File: config.mk
export PLATFORM = ihp-sg13g2
export DESIGN_NAME = llc_req_in_arb
export DESIGN_NICKNAME = d
export VERILOG_FILES = /design/src/rtl/spandex_types_pkg.sv /design/src/rtl/llc_req_in_arb_fifo.sv /design/src/rtl/llc_req_in_arb.sv
export SDC_FILE = /design/constraint.sdc
export NUM_CORES = 1
export LEC_CHECK = 0
export BUFFER_PORTS_ARGS = -buffer_cell sg13g2_buf_2
export CAP_MARGIN = 20
export CORE_MARGIN = 25
export CORE_UTILIZATION = 47
export CTS_CLUSTER_SIZE = 5
export DETAILED_ROUTE_END_ITERATION = 7
export PLACE_DENSITY = 0.67
export SLEW_MARGIN = 15
export SYNTH_ARGS = -nofsm -noshare
export SYNTH_HDL_FRONTEND = slang
export SYNTH_SLANG_ARGS = --single-unit
File: constraint.sdc
create_clock -name clk -period 3.9 [get_ports clk]
set_input_delay 0.975 -clock clk [delete_from_list [all_inputs] [get_ports clk]]
set_output_delay 0.975 -clock clk [all_outputs]
set_load 0.05 [all_outputs]
File: src/rtl/spandex_types_pkg.sv
// Shared Spandex LLC request types and arbiter constants used by the
// request-ingress stage and its per-port FIFOs.
package spandex_types;

    localparam int MIX_MSG_W     = 5;
    localparam int HPROT_W       = 2;
    localparam int LINE_ADDR_W   = 28;
    localparam int LINE_W        = 128;
    localparam int CACHE_ID_W    = 5;
    localparam int WORD_OFFSET_W = 2;
    localparam int WORDS_PER_LINE = 4;

    typedef logic [MIX_MSG_W-1:0]      mix_msg_t;
    typedef logic [HPROT_W-1:0]        hprot_t;
    typedef logic [LINE_ADDR_W-1:0]    line_addr_t;
    typedef logic [LINE_W-1:0]         line_t;
    typedef logic [CACHE_ID_W-1:0]     cache_id_t;
    typedef logic [WORD_OFFSET_W-1:0]  word_offset_t;
    typedef logic [WORDS_PER_LINE-1:0] word_mask_t;

    typedef struct packed {
        mix_msg_t     coh_msg;
        hprot_t       hprot;
        line_addr_t   addr;
        line_t        line;
        cache_id_t    req_id;
        word_offset_t word_offset;
        word_offset_t valid_words;
        word_mask_t   word_mask;
    } llc_req_pkt_t;

    localparam int LLC_ARB_RR    = 0;
    localparam int LLC_ARB_FIXED = 1;

    typedef enum logic {
        ARB_IDLE   = 1'b0,
        ARB_LOCKED = 1'b1
    } arb_state_t;

endpackage

File: src/rtl/llc_req_in_arb_fifo.sv
// Per-port request FIFO: register array, wrapping read/write pointers and
// an entry count that also drives the full/empty flags.
module llc_req_fifo #(
    parameter int  DEPTH = 4,
    parameter type T     = logic [7:0]
) (
    input  logic                   clk,
    input  logic                   rst,
    input  logic                   push,
    input  T                       push_data,
    input  logic                   pop,
    output T                       head,
    output logic [$clog2(DEPTH):0] count,
    output logic                   full,
    output logic                   empty
);

    localparam int AW = $clog2(DEPTH);

    T               mem_q [DEPTH];
    logic [AW-1:0]  wr_ptr_q, wr_ptr_d;
    logic [AW-1:0]  rd_ptr_q, rd_ptr_d;
    logic [AW:0]    count_q, count_d;
    logic           do_push, do_pop;

    assign full    = (count_q == (AW+1)'(DEPTH));
    assign empty   = (count_q == '0);
    assign do_push = push && !full;
    assign do_pop  = pop && !empty;
    assign head    = mem_q[rd_ptr_q];
    assign count   = count_q;

    // Power-of-two depth lets the pointers wrap by plain overflow.
    always_comb begin
        wr_ptr_d = wr_ptr_q;
        rd_ptr_d = rd_ptr_q;
        count_d  = count_q;
        if (do_push) wr_ptr_d = wr_ptr_q + AW'(1);
        if (do_pop)  rd_ptr_d = rd_ptr_q + AW'(1);
        if (do_push && !do_pop)      count_d = count_q + (AW+1)'(1);
        else if (do_pop && !do_push) count_d = count_q - (AW+1)'(1);
    end

    always_ff @(posedge clk) begin
        if (!rst) begin
            wr_ptr_q <= '0;
            rd_ptr_q <= '0;
            count_q  <= '0;
        end else begin
            wr_ptr_q <= wr_ptr_d;
            rd_ptr_q <= rd_ptr_d;
            count_q  <= count_d;
        end
    end

    always_ff @(posedge clk) begin
        if (do_push) mem_q[wr_ptr_q] <= push_data;
    end

endmodule

File: src/rtl/llc_req_in_arb.sv
// N-port ingress stage for the LLC request channel: per-port FIFOs merged by a
// round-robin or fixed-priority arbiter with a grant lock and a stall counter.
//
// state      | meaning
// ARB_IDLE   | grant follows the combinational pick over non-empty FIFOs
// ARB_LOCKED | output stalled; grant frozen until the handshake completes
module llc_req_in_arb
    import spandex_types::*;
#(
    parameter int  NUM_PORTS  = 2,
    parameter int  FIFO_DEPTH = 4,
    parameter int  ARB_MODE   = LLC_ARB_RR,
    localparam int PW         = (NUM_PORTS > 1) ? $clog2(NUM_PORTS) : 1,
    localparam int CW         = $clog2(FIFO_DEPTH) + 1
) (
    input  logic                           clk,
    input  logic                           rst,
    input  logic         [NUM_PORTS-1:0]   in_valid,
    output logic         [NUM_PORTS-1:0]   in_ready,
    input  llc_req_pkt_t [NUM_PORTS-1:0]   in_data,
    output logic                           out_valid,
    input  logic                           out_ready,
    output llc_req_pkt_t                   out_data,
    output logic         [PW-1:0]          out_port,
    output logic [NUM_PORTS-1:0][CW-1:0]   occupancy,
    output logic         [15:0]            stall_cnt
);

    llc_req_pkt_t         head [NUM_PORTS];
    logic [NUM_PORTS-1:0] full, empty, pop;

    arb_state_t  state_q, state_d;
    logic [PW-1:0] grant_q, grant_d;
    logic [PW-1:0] rr_ptr_q, rr_ptr_d;
    logic [15:0]   stall_cnt_q, stall_cnt_d;
    logic [PW-1:0] pick, sel, base;
    logic          handshake;

    for (genvar i = 0; i < NUM_PORTS; i++) begin : g_port
        llc_req_fifo #(
            .DEPTH (FIFO_DEPTH),
            .T     (llc_req_pkt_t)
        ) u_fifo (
            .clk       (clk),
            .rst       (rst),
            .push      (in_valid[i] & in_ready[i]),
            .push_data (in_data[i]),
            .pop       (pop[i]),
            .head      (head[i]),
            .count     (occupancy[i]),
            .full      (full[i]),
            .empty     (empty[i])
        );
        // Ready depends only on the registered count, never on out_ready.
        assign in_ready[i] = rst & ~full[i];
        assign pop[i]      = handshake & (sel == PW'(i));
    end

    // First requester at or after base, wrapping; base 0 gives fixed priority.
    function automatic logic [PW-1:0] arb_pick(input logic [NUM_PORTS-1:0] req,
                                               input logic [PW-1:0] start);
        int            idx;
        logic [PW-1:0] win;
        win = '0;
        for (int k = NUM_PORTS - 1; k >= 0; k--) begin
            idx = int'(start) + k;
            if (idx >= NUM_PORTS) idx = idx - NUM_PORTS;
            if (|(req & (NUM_PORTS'(1) << idx))) win = PW'(idx);
        end
        return win;
    endfunction

    assign base      = (ARB_MODE == LLC_ARB_FIXED) ? '0 : rr_ptr_q;
    assign pick      = arb_pick(~empty, base);
    assign sel       = (state_q == ARB_LOCKED) ? grant_q : pick;
    assign out_valid = (state_q == ARB_LOCKED) | (|(~empty));
    assign handshake = out_valid & out_ready;
    assign out_data  = head[sel];
    assign out_port  = sel;
    assign stall_cnt = stall_cnt_q;

    always_comb begin
        state_d     = state_q;
        grant_d     = grant_q;
        rr_ptr_d    = rr_ptr_q;
        stall_cnt_d = stall_cnt_q;
        case (state_q)
            ARB_IDLE: begin
                if (out_valid && !out_ready) begin
                    state_d = ARB_LOCKED;
                    grant_d = sel;
                end
            end
            ARB_LOCKED: begin
                if (out_ready) state_d = ARB_IDLE;
            end
            default: state_d = ARB_IDLE;
        endcase
        if (handshake && ARB_MODE == LLC_ARB_RR) begin
            rr_ptr_d = (sel == PW'(NUM_PORTS - 1)) ? '0 : sel + PW'(1);
        end
        if (out_valid && !out_ready && stall_cnt_q != 16'hFFFF) begin
            stall_cnt_d = stall_cnt_q + 16'd1;
        end
    end

    always_ff @(posedge clk) begin
        if (!rst) begin
            state_q     <= ARB_IDLE;
            grant_q     <= '0;
            rr_ptr_q    <= '0;
            stall_cnt_q <= '0;
        end else begin
            state_q     <= state_d;
            grant_q     <= grant_d;
            rr_ptr_q    <= rr_ptr_d;
            stall_cnt_q <= stall_cnt_d;
        end
    end

endmodule

==> results of run 1 <==
## metrics by stage
| step | instances | power [uW] | setup WS, ns | instance area (um2) |
|---|---|---|---|---|
| 2_1_floorplan | 5304 | 36660 | 1.251 | 130100 |
| 3_3_place_gp | 6012 | 40150 | 0.9042 | 133900 |
| 3_5_place_dp | 6012 | 40260 | 0.8460 | 133900 |
| 4_1_cts | 6413 | 60960 | 0.3964 | 152100 |
| 5_1_grt | 6413 | 62500 | 0.3326 | 152100 |
| 6_report | 6413 | 60670 | 0.6107 | 152100 |
## layer usage
metal | track usage (%) | routed length [um] | part of all wire [%] | vias to the layer above
Metal5 | 0 | 86 | 0.035 | -
Metal1 | - | - | - | 19660
Metal3 | 17.28 | 114900 | 47 | 201
Metal4 | 0 | 1249 | 0.51 | 12
Metal2 | 23.07 | 127700 | 52 | 17310
## power breakdown
group          switching (uW)  internal [uW]
clock network            5700          14900
logic                    7080           6800
registers                1240          24900
## worst max-delay path, cell delays in order, from the launching register on
cell,delay [ns]
dfrbpq_1,0.26
or3_1,0.16
nand2_1,0.06
a22oi_1,0.15
buf_2,0.26
buf_1,0.30
buf_1,0.30
mux2_1,0.23
buf_2,0.14
## flip-flops by register name, summed over array words and instances, names as in the netlist, named ones only
register                count
base                        1
g_port.u_fifo.mem_q      1408
stall_cnt                  16
g_port.u_fifo.rd_ptr_q      4
g_port.u_fifo.wr_ptr_q      4
g_port.u_fifo.count         6
state_q                     1
grant_q                     1
## path summary, 6_finish.rpt
kind / slack, ns / depth (start not counted) / endpoint
worst min-delay path: 0.31 / 1 / g_port[0].u_fifo.mem_q[3][61]
worst max-delay path: 0.61 / 8 / out_data[146]
worst max register to register: 1.73 / 7 / g_port[0].u_fifo.mem_q[2][123]
worst min register to register: 0.31 / 1 / g_port[0].u_fifo.mem_q[3][61]
## kinds of logic (layout without fill, tap and decap cells)
kind of cell,count (synthesis),in the layout
AOI/OAI and AO/OA,18,18
xor gates and xnor gates,24,24
other,1,1445
DFF,1445,1445
buffers and inverters,315,1424
muxes,1942,1942
and+or+nand+nor,115,115
## area by class of cell
class                           count  area, um2  share of cell area [%]
Multi-Input combinational cell   2099      43880                   28.85
Tie cell                         1445      10490                   6.894
Sequential cell                  1445      70790                   46.53
Timing Repair Buffer             1013       8725                   5.736
Inverter                           10      54.43                 0.03578
Clock buffer                      401      18190                   11.96
## cell usage after synthesis (all sizes together) (6+ instances only)
library cell / n
nor3: 15
nand3: 6
xnor2: 21
mux2: 1590
inv: 10
nor2: 42
nor4: 6
nand2: 16
a21oi: 9
dfrbpq: 1445
buf: 305
mux4: 352
nand4: 7
==> summary.txt, run 1 <==
# IOs = 559
Final setup viols = 0
min-delay src = g_port[0].u_fifo.mem_q[3][61]
share of cells above drive strength 1 = 16.62%
Synth top area share = 59.17%
crit start category = flip-flop
Final period util = 84.34%
Worst Hold Slack = 0.3121 ns
measured slew at the worst slew-check pin = 0.7286 ns
hold buffers post-CTS = 0
# diodes = 0
Synth area leaders = dfrbpq_1, mux2_1, mux4_1, buf_8, buf_4
starting density of the core = 47.21%
largest family of logic cells by synthesized area = multiplexers
Worst-path clk slew = 0.02 ns
fillers = 11610
post_cts resized = 0
TritonCTS clock tree = done
XOR/XNOR Fraction of Synth Area = 0.2912%
row count = 133
antenna violations before repair = 8
NumNets Final = 6741
DRT Wirelength = 243900 um
Clk Latency, worst-skew pair = 0.45 ns
area share of and/or/nand/nor cells after synthesis = 0.8963%
Tmin final = 3.289 ns
Mapped Cells = 3860
DRC Markers = 0
CP startpoint = g_port[0].u_fifo.count[2]
CTS H-tree depth = 6
Power Density = 398.8 nW/um2
min-delay worst type = flip-flop to flip-flop
max-cap viol count = 0
All-Layer GR Usage = 9.971%
port bufs = 558
Worst EP required = 2.92 ns
vias in the first global route = 42060
setup repair bufs after CTS = 0
Synth Flop Type = dfrbpq_1
fmax = 304.0 MHz
clk sink count = 1445
flops & latches, synth = 1445
clk buf depth = 4
critical path class = flip-flop to primary output
Final Util = 60.04%
Detailed Place HPWL = 186600 um
largest net degree at the start of global routing = 17
n_taps = 0
max-fanout violation count = 1
Root Buffer = buf_16
RSZ-0062 raised after global routing = no
Die Span X = 554.5 um
Final ANT Viol Nets = 0
DRC marker count from the first detailed-route iteration = 1407
commonest non-fill, non-tap cell in the layout = mux2_1
Distinct cells, synth = 38
drt first pass iters = 5
peak supply drop = 10.79 mV
most frequent cells in the layout = mux2_1, dfrbpq_1, tiehi, buf_2, buf_16
status = complete, but fails checks
TNS Setup = 0 ns
failing checks = max-fanout violations
mapped cell area = 119600 um2
Area Overhead vs Synth = 27.16%
DR vias/cell = 5.799
gpl congestion = 0.5374
mux contribution to synthesized area = 35.33%
compound-cell area share of the yosys netlist = 0.1683%
area leader, netlist = dfrbpq_1
first-pass GRT wire length = 352000 um
syn avg cell area = 30.99 um2
DIE AREA = 307500 um2
number of CTS-inserted buffers = 370
Slew HR = 70.94%
Pleak = 7.655 uW
Seq/Total Area, Yosys = 59.17%
Max Slew Vio Count = 0
via count = 37190
Core ar. = 253400 um2
CP max FO = 8
Critical Path End Type = primary output
Die H = 554.5 um
Ys Warns = 1
RR Startpoint = g_port[0].u_fifo.count[0]
Fin. Hold Viols = 0
grt total ovfl = 0
Fin Clk Skew = 0.01372 ns
WL per Instance = 38.04 um
Data arrival, critical path = 2.31 ns
Note: power is estimated with default switching activity, not from simulation.
==> run 2: changes to the inputs <==
ABC_AREA = 1   (was unset)
PLACE_DENSITY = 0.7   (was 0.67)
clock period = 2.9 ns   (was 3.9 ns; I/O delays follow)
==> summary.txt, run 2 <==
Reg power frac = 41.8% (was 43.2%)
Final setup viols = 0 (unchanged)
RSZ-0062 raised after global routing = yes (was no)
Fin Clk Skew = 0.01328 ns (was 0.01372 ns)
area occupied by multi-input gates = 43430 um2 (was 43880 um2)
clk buf depth = 4 (unchanged)
gpl congestion = 0.5457 (was 0.5374)
Core ar. = 261100 um2 (was 253400 um2)
mux contribution to synthesized area = 2.617% (was 35.33%)
DRC marker count from the first detailed-route iteration = 3361 (was 1407)
Slew HR = 79.61% (was 70.94%)
fmax = 374.9 MHz
via count = 59390 (was 37190)
Final Worst Setup Slack = 0.2329 ns (was 0.6107 ns)
flops & latches, synth = 1445 (unchanged)
Pint = 62260 uW (was 46640 uW)
Ys Warns = 1 (unchanged)
pre-CTS setup slack = 0.1517 ns (was 0.8460 ns)
crit path cell chain = nor2_2 -> nand2_2 -> a22oi_1 -> inv_1 -> nor2b_2 -> buf_8 -> buf_2 -> buf_4 -> buf_2 -> a21oi_1 -> buf_8 (was or3_1 -> nand2_1 -> a22oi_1 -> buf_2 -> buf_1 -> buf_1 -> mux2_1 -> buf_2)
All-Layer GR Usage = 11.09% (was 9.971%)
Worst path top cell family by delay = buffers and inverters (unchanged)
CP max stage cell = dfrbpq_2 (was buf_1)
peak supply drop = 14.92 mV (was 10.79 mV)
mapped cell area = 123400 um2 (was 119600 um2)
syn avg cell area = 16.01 um2 (was 30.99 um2)
min-delay worst type = flip-flop to flip-flop (unchanged)
Final ANT Viol Nets = 0 (unchanged)
DR vias/cell = 5.652 (was 5.799)
WL per Instance = 26.76 um (was 38.04 um)
TritonCTS clock tree = done (unchanged)
Data arrival, critical path = 1.94 ns (was 2.31 ns)
Area Overhead vs Synth = 30.40% (was 27.16%)
power share of the combinational group = 26.3% (was 22.9%)
starting density of the core = 47.27% (was 47.21%)
Synth top area share = 57.36% (was 59.17%)
status = complete, but fails checks (unchanged)
most numerous cell in the Yosys netlist = o21ai_1 (was mux2_1)
n_taps = 0 (unchanged)
Die H = 562.5 um (was 554.5 um)
Switching Fraction = 28.52% (was 23.11%)
most flop-heavy register = g_port.u_fifo.mem_q (unchanged)
Worst-path clk slew = 0.02 ns (about the same)
max FFs per register = 1408 (unchanged)
row count = 135 (was 133)
largest family of logic cells by synthesized area = compound AO/OA/AOI/OAI gates (was multiplexers)
NumNets Final = 10840 (was 6741)
antenna violations before repair = 1 (was 8)
compound-cell area share of the yosys netlist = 19.92% (was 0.1683%)
share of cells above drive strength 1 = 11.82% (was 16.62%)
Synth area leaders = dfrbpq_1, o21ai_1, nand2_1, a21oi_1, inv_1 (was dfrbpq_1, mux2_1, mux4_1, buf_8, buf_4)
area leader, netlist = dfrbpq_1 (unchanged)
Detailed Place HPWL = 215800 um (was 186600 um)
Tmin final = 2.667 ns
Final period util = 91.97%
Synth Flop Type = dfrbpq_1 (unchanged)
max-cap viol count = 0 (unchanged)
sw power = 24850 uW (was 14020 uW)
Worst EP required = 2.17 ns (was 2.92 ns)
Seq/Total Area, Yosys = 57.36% (was 59.17%)
number of CTS-inserted buffers = 370 (unchanged)
Placed Area = 141900 um2 (was 133900 um2)
DRC Markers = 0 (unchanged)
Root Buffer = buf_16 (unchanged)
commonest non-fill, non-tap cell in the layout = o21ai_1 (was mux2_1)
most frequent cells in the layout = o21ai_1, tiehi, dfrbpq_1, nand2_1, buf_1 (was mux2_1, dfrbpq_1, tiehi, buf_2, buf_16)
max-fanout violation count = 1 (unchanged)
fillers = 13090 (was 11610)
flip-flop and latch area = 70790 um2 (about the same)
Mapped Cells = 7711 (was 3860)
# IOs = 559 (unchanged)
critical path class = flip-flop to primary output (unchanged)
CTS H-tree depth = 6 (unchanged)
largest stage delay on the critical path = 0.20 ns (was 0.30 ns)
Final Cell Area = 160900 um2 (was 152100 um2)
first-pass GRT wire length = 423600 um (was 352000 um)
Power Density = 541.3 nW/um2 (was 398.8 nW/um2)
Synth top cells by count = o21ai_1, dfrbpq_1, nand2_1, inv_1, a21oi_1 (was mux2_1, dfrbpq_1, mux4_1, buf_8, buf_2)
port bufs = 558 (unchanged)
Max Slew Vio Count = 0 (unchanged)
vias in the first global route = 59570 (was 42060)
Critical Path End Type = primary output (unchanged)
grt total ovfl = 0 (unchanged)
DIE AREA = 316400 um2 (was 307500 um2)
measured slew at the worst slew-check pin = 0.5112 ns (was 0.7286 ns)
crit path buf inv count = 6 (was 4)
Fin. Hold Viols = 0 (unchanged)
crit start category = flip-flop (unchanged)
Die Span X = 562.5 um (was 554.5 um)
DRT Wirelength = 281200 um (was 243900 um)
failing checks = max-fanout violations (unchanged)
XOR/XNOR Fraction of Synth Area = 0.07057% (was 0.2912%)
clk sink count = 1445 (unchanged)
CP max FO = 8 (unchanged)
area share of and/or/nand/nor cells after synthesis = 12.48% (was 0.8963%)
Pleak = 7.434 uW (was 7.655 uW)
Distinct cells, synth = 27 (was 38)
part of the power in the clock network = 31.9% (was 34.0%)
drt first pass iters = 5 (unchanged)
largest net degree at the start of global routing = 17 (unchanged)
# diodes = 0 (unchanged)
Clk Latency, worst-skew pair = 0.45 ns (about the same)
run 2: kinds of logic (layout without fill, tap and decap cells):
logic type / Yosys count / count (layout)
flops: 1445 / 1445
buf+inv: 1353 / 2705
mux: 178 / 178
simple gates: 2055 / 2055
other cells: 1 / 1445
compound gates: 2673 / 2673
xor+xnor: 6 / 6
run 2: repair_timing:
item	4_1_cts	5_1_grt
pin swaps	1	7
endpoints found under the hold margin	0	0
setup buffers	2	4
hold buffers	0	0
endpoints found under the setup margin	177	157
gates resized for setup	55	119
run 2: final timing paths:
kind	end	slack, ns	depth (start not counted)	start
worst max-delay path	out_data[102]	0.23	11	g_port[0].u_fifo.count[1]
worst min register to register	g_port[0].u_fifo.mem_q[2][161]	0.28	2	g_port[0].u_fifo.mem_q[2][161]
worst max register to register	g_port[1].u_fifo.mem_q[2][104]	0.84	9	g_port[1].u_fifo.count[0]
worst min-delay path	g_port[0].u_fifo.mem_q[2][161]	0.28	2	g_port[0].u_fifo.mem_q[2][161]
run 2: metal layers:
metal / vias to the layer above / routed length (um) / global-route usage (%)
Metal2: 27260 / 147100 / 27.12
Metal5: - / 76 / 0
Metal3: 1421 / 124000 / 17.94
Metal4: 6 / 9981 / 0.1498
Metal1: 30700 / - / -
run 2: area by class of cell:
class,instances,area share [%]
inverter,743,2.526
multi-input combinational,4912,26.98
tie,1445,6.516
sequential,1445,43.99
clock buffer,401,11.30
timing repair buffer,1561,8.685
run 2: worst reg2reg max path: stages (launching register included):
cell	delay (ns)
dfrbpq_1	0.23
nor2_1	0.08
a21oi_1	0.10
nand2_1	0.20
inv_1	0.11
nand3_1	0.44
buf_1	0.29
buf_1	0.17
buf_1	0.17
o21ai_1	0.13
run 2: through the flow:
stage          total power (uW)  setup TNS (ns)  hold slack [ns]  instances  utilization, %
2_1_floorplan             50380               0           0.2657       9155               -
3_3_place_gp              57690               0           0.2744      10100           54.33
3_5_place_dp              58150               0           0.2784      10100           54.33
4_1_cts                   86430        -0.03363           0.2856      10500           61.40
5_1_grt                   90400        -0.05333           0.2947      10510           61.64
6_report                  87120               0           0.2823      10510           61.64
run 2: power by group through the flow:
| stage | logic (uW) | registers [uW] | clock network [uW] |
|---|---|---|---|
| floorplan | 14400 | 36000 | 0 |
| global placement | 21300 | 36400 | 0 |
| detailed placement | 21600 | 36600 | 0 |
| CTS | 22100 | 36400 | 27900 |
| global route | 24800 | 36800 | 28700 |
| finish | 22900 | 36400 | 27800 |
==> run 3: changes to the inputs <==
PLACE_DENSITY = unset   (was 0.7)
PLACE_DENSITY_LB_ADDON = 0.05   (was unset)
SYNTH_HIERARCHICAL = 1   (was unset)
==> summary.txt, run 3 <==
DRC Markers = 0 (unchanged)
WL Metal2 = 150900 um (was 147100 um)
Fin. Hold Viols = 0 (unchanged)
RSZ-0062 raised after global routing = yes (unchanged)
drt first pass iters = 5 (unchanged)
Detailed Place HPWL = 227600 um (was 215800 um)
Final period util = 91.99% (was 91.97%)
flop-to-flop setup slack = 0.78 ns (was 0.84 ns)
WL per Instance = 28.40 um (was 26.76 um)
vias in the first global route = 58540 (was 59570)
Final ANT Viol Nets = 0 (unchanged)
Synth Flop Type = dfrbpq_1 (unchanged)
row count = 140 (was 135)
max-cap viol count = 0 (unchanged)
All-Layer GR Usage = 10.60% (was 11.09%)
Final Util = 57.14% (was 61.64%)
Synth top area share = 53.07% (was 57.36%)
share of cells above drive strength 1 = 19.10% (was 11.82%)
area leader, netlist = dfrbpq_1 (unchanged)
critical path class = flip-flop to primary output (unchanged)
Synth top cells by count = nand2_1, dfrbpq_1, o21ai_1, a21oi_1, nand2_2 (was o21ai_1, dfrbpq_1, nand2_1, inv_1, a21oi_1)
via count = 56610 (was 59390)
# IOs = 559 (unchanged)
crit start category = flip-flop (unchanged)
syn avg cell area = 18.15 um2 (was 16.01 um2)
flip-flop and latch area = 70790 um2 (unchanged)
fmax = 374.8 MHz (was 374.9 MHz)
Max Slew Vio Count = 0 (unchanged)
Die Span X = 582.7 um (was 562.5 um)
Core ar. = 281500 um2 (was 261100 um2)
largest stage delay on the critical path = 0.20 ns (about the same)
Worst path top cell family by delay = buffers and inverters (unchanged)
NumNets Final = 10460 (was 10840)
max-fanout violation count = 1 (unchanged)
port bufs = 558 (unchanged)
Metal4 wire len = 5467 um (was 9981 um)
commonest non-fill, non-tap cell in the layout = nand2_1 (was o21ai_1)
fillers = 15300 (was 13090)
peak supply drop = 31.28 mV (was 14.92 mV)
flops & latches, synth = 1445 (unchanged)
gpl congestion = 0.5168 (was 0.5457)
Data arrival, critical path = 1.94 ns (about the same)
Slew HR = 76.08% (was 79.61%)
clk buf depth = 4 (unchanged)
XOR/XNOR Fraction of Synth Area = 0.1088% (was 0.07057%)
grt total ovfl = 0 (unchanged)
compound-cell area share of the yosys netlist = 17.39% (was 19.92%)
most numerous cell in the Yosys netlist = nand2_1 (was o21ai_1)
Area Overhead vs Synth = 20.56% (was 30.40%)
starting density of the core = 47.39% (was 47.27%)
Synth area leaders = dfrbpq_1, o21ai_1, buf_16, nand2_1, nand2_2 (was dfrbpq_1, o21ai_1, nand2_1, a21oi_1, inv_1)
area share of and/or/nand/nor cells after synthesis = 14.34% (was 12.48%)
Die H = 582.7 um (was 562.5 um)
DRT Wirelength = 287800 um (was 281200 um)
CP max FO = 8 (unchanged)
Mapped Cells = 7351 (was 7711)
measured slew at the worst slew-check pin = 0.5997 ns (was 0.5112 ns)
TritonCTS clock tree = done (unchanged)
hold buffers post-CTS = 0 (unchanged)
Final Cell Area = 160800 um2 (was 160900 um2)
max FFs per register = 1408 (unchanged)
status = complete, but fails checks (unchanged)
DIE AREA = 339600 um2 (was 316400 um2)
failing checks = max-fanout violations (unchanged)
Final Worst Setup Slack = 0.2322 ns (was 0.2329 ns)
Worst EP required = 2.17 ns (about the same)
DR WL Metal3 = 131300 um (was 124000 um)
Root Buffer = buf_16 (unchanged)
Tmin final = 2.668 ns (was 2.667 ns)
clk sink count = 1445 (unchanged)
crit path buf inv count = 6 (unchanged)
crit path cell chain = nor2_2 -> nand2_1 -> inv_1 -> o21ai_1 -> o21ai_1 -> buf_2 -> buf_8 -> buf_4 -> buf_4 -> mux2_1 -> buf_4 (was nor2_2 -> nand2_2 -> a22oi_1 -> inv_1 -> nor2b_2 -> buf_8 -> buf_2 -> buf_4 -> buf_2 -> a21oi_1 -> buf_8)
CTS H-tree depth = 6 (unchanged)
CP max stage cell = dfrbpq_1 (was dfrbpq_2)
mapped cell area = 133400 um2 (was 123400 um2)
Ys Warns = 5 (was 1)
DR vias/cell = 5.586 (was 5.652)
min-delay worst type = flip-flop to flip-flop (unchanged)
TNS Setup = 0 ns (unchanged)
Worst-path clk slew = 0.02 ns (about the same)
Placed Area = 141900 um2 (about the same)
n_taps = 0 (unchanged)
most flop-heavy register = g_port.u_fifo/mem_q (was g_port.u_fifo.mem_q)
dpl cells = 9724 (was 10100)
most used cell, CP = buf_4
Pleak = 8.584 uW (was 7.434 uW)
Fin Clk Skew = 0.01374 ns (was 0.01328 ns)
Power Density = 517.5 nW/um2 (was 541.3 nW/um2)
antenna violations before repair = 4 (was 1)
Clk Latency, worst-skew pair = 0.45 ns (about the same)
area occupied by multi-input gates = 45680 um2 (was 43430 um2)
first-pass GRT wire length = 423900 um (was 423600 um)
number of CTS-inserted buffers = 370 (unchanged)
Final setup viols = 0 (unchanged)
final std cells w/o fill = 10140 (was 10510)
DRC marker count from the first detailed-route iteration = 2634 (was 3361)
Distinct cells, synth = 30 (was 27)
pre-CTS setup slack = 0.3378 ns (was 0.1517 ns)
mux contribution to synthesized area = 2.394% (was 2.617%)
most frequent cells in the layout = nand2_1, tiehi, dfrbpq_1, o21ai_1, buf_1 (was o21ai_1, tiehi, dfrbpq_1, nand2_1, buf_1)
Critical Path End Type = primary output (unchanged)
largest net degree at the start of global routing = 17 (unchanged)
Seq/Total Area, Yosys = 53.07% (was 57.36%)
largest family of logic cells by synthesized area = compound AO/OA/AOI/OAI gates (unchanged)
==> run 3: cells by family after synthesis <==
kind of cell	Yosys count
compound gates	2486
xor+xnor	10
buf+inv	976
flops	1445
mux	176
other cells	3
simple gates	2255
==> run 3: worst paths after layout <==
| path | from | endpoint | cells after the start |
|---|---|---|---|
| setup / recovery | g_port[0].u_fifo/count[0] | out_data[24] | 11 |
| hold / removal | g_port[1].u_fifo/mem_q[2][159] | g_port[1].u_fifo/mem_q[2][159] | 2 |
| setup reg to reg | g_port[0].u_fifo/count[2] | stall_cnt[5] | 10 |
| hold reg to reg | g_port[1].u_fifo/mem_q[2][159] | g_port[1].u_fifo/mem_q[2][159] | 2 |
==> run 3: what timing repair did <==
item	in CTS	in global routing
gates resized for setup	58	91
endpoints found under the setup margin	159	161
pin swaps	3	6
hold endpoints to repair	0	0
setup buffers	2	7
==> run 3: area by class of cell <==
cell class	instances	area share, %
clock buffers	401	11.31
inverters	395	1.351
flip-flops and latches	1445	44.02
diodes	1	0.003385
repair buffers	1521	8.385
tie cells	1445	6.521
multi-input cells	4927	28.41
==> run 3: per-stage QoR <==
stage,power (uW),hold WS [ns]
after global routing,86380,0.2942
final,83220,0.2837
after floorplan,49490,0.2662
after detailed placement,55140,0.2809
after CTS,83210,0.2878
after global placement,54890,0.2770
==> run 3: worst reg2reg max path, stage delays in order, from the launching register on <==
cell      delay [ns]
dfrbpq_1        0.21
inv_1           0.09
nand2_1         0.06
inv_1           0.07
nand3_1         0.15
inv_1           0.08
nor2_1          0.47
inv_1           0.47
nor2b_1         0.17
nand3_1         0.14
a21oi_1         0.09
==> run 3: per-layer routing <==
layer | vias up | global-route usage (%) | part of all wire (%)
Metal1 | 29980 | - | -
Metal2 | 25930 | 25.02 | 52
Metal3 | 697 | 17.87 | 46
Metal4 | 6 | 0.1442 | 1.9
Metal5 | - | 0 | 0.030
==> run 3: power breakdown <==
group | internal [uW] | switching [uW]
registers | 34900 | 2220
clock network | 20000 | 7750
logic | 6840 | 11500
total | 61800 | 21400
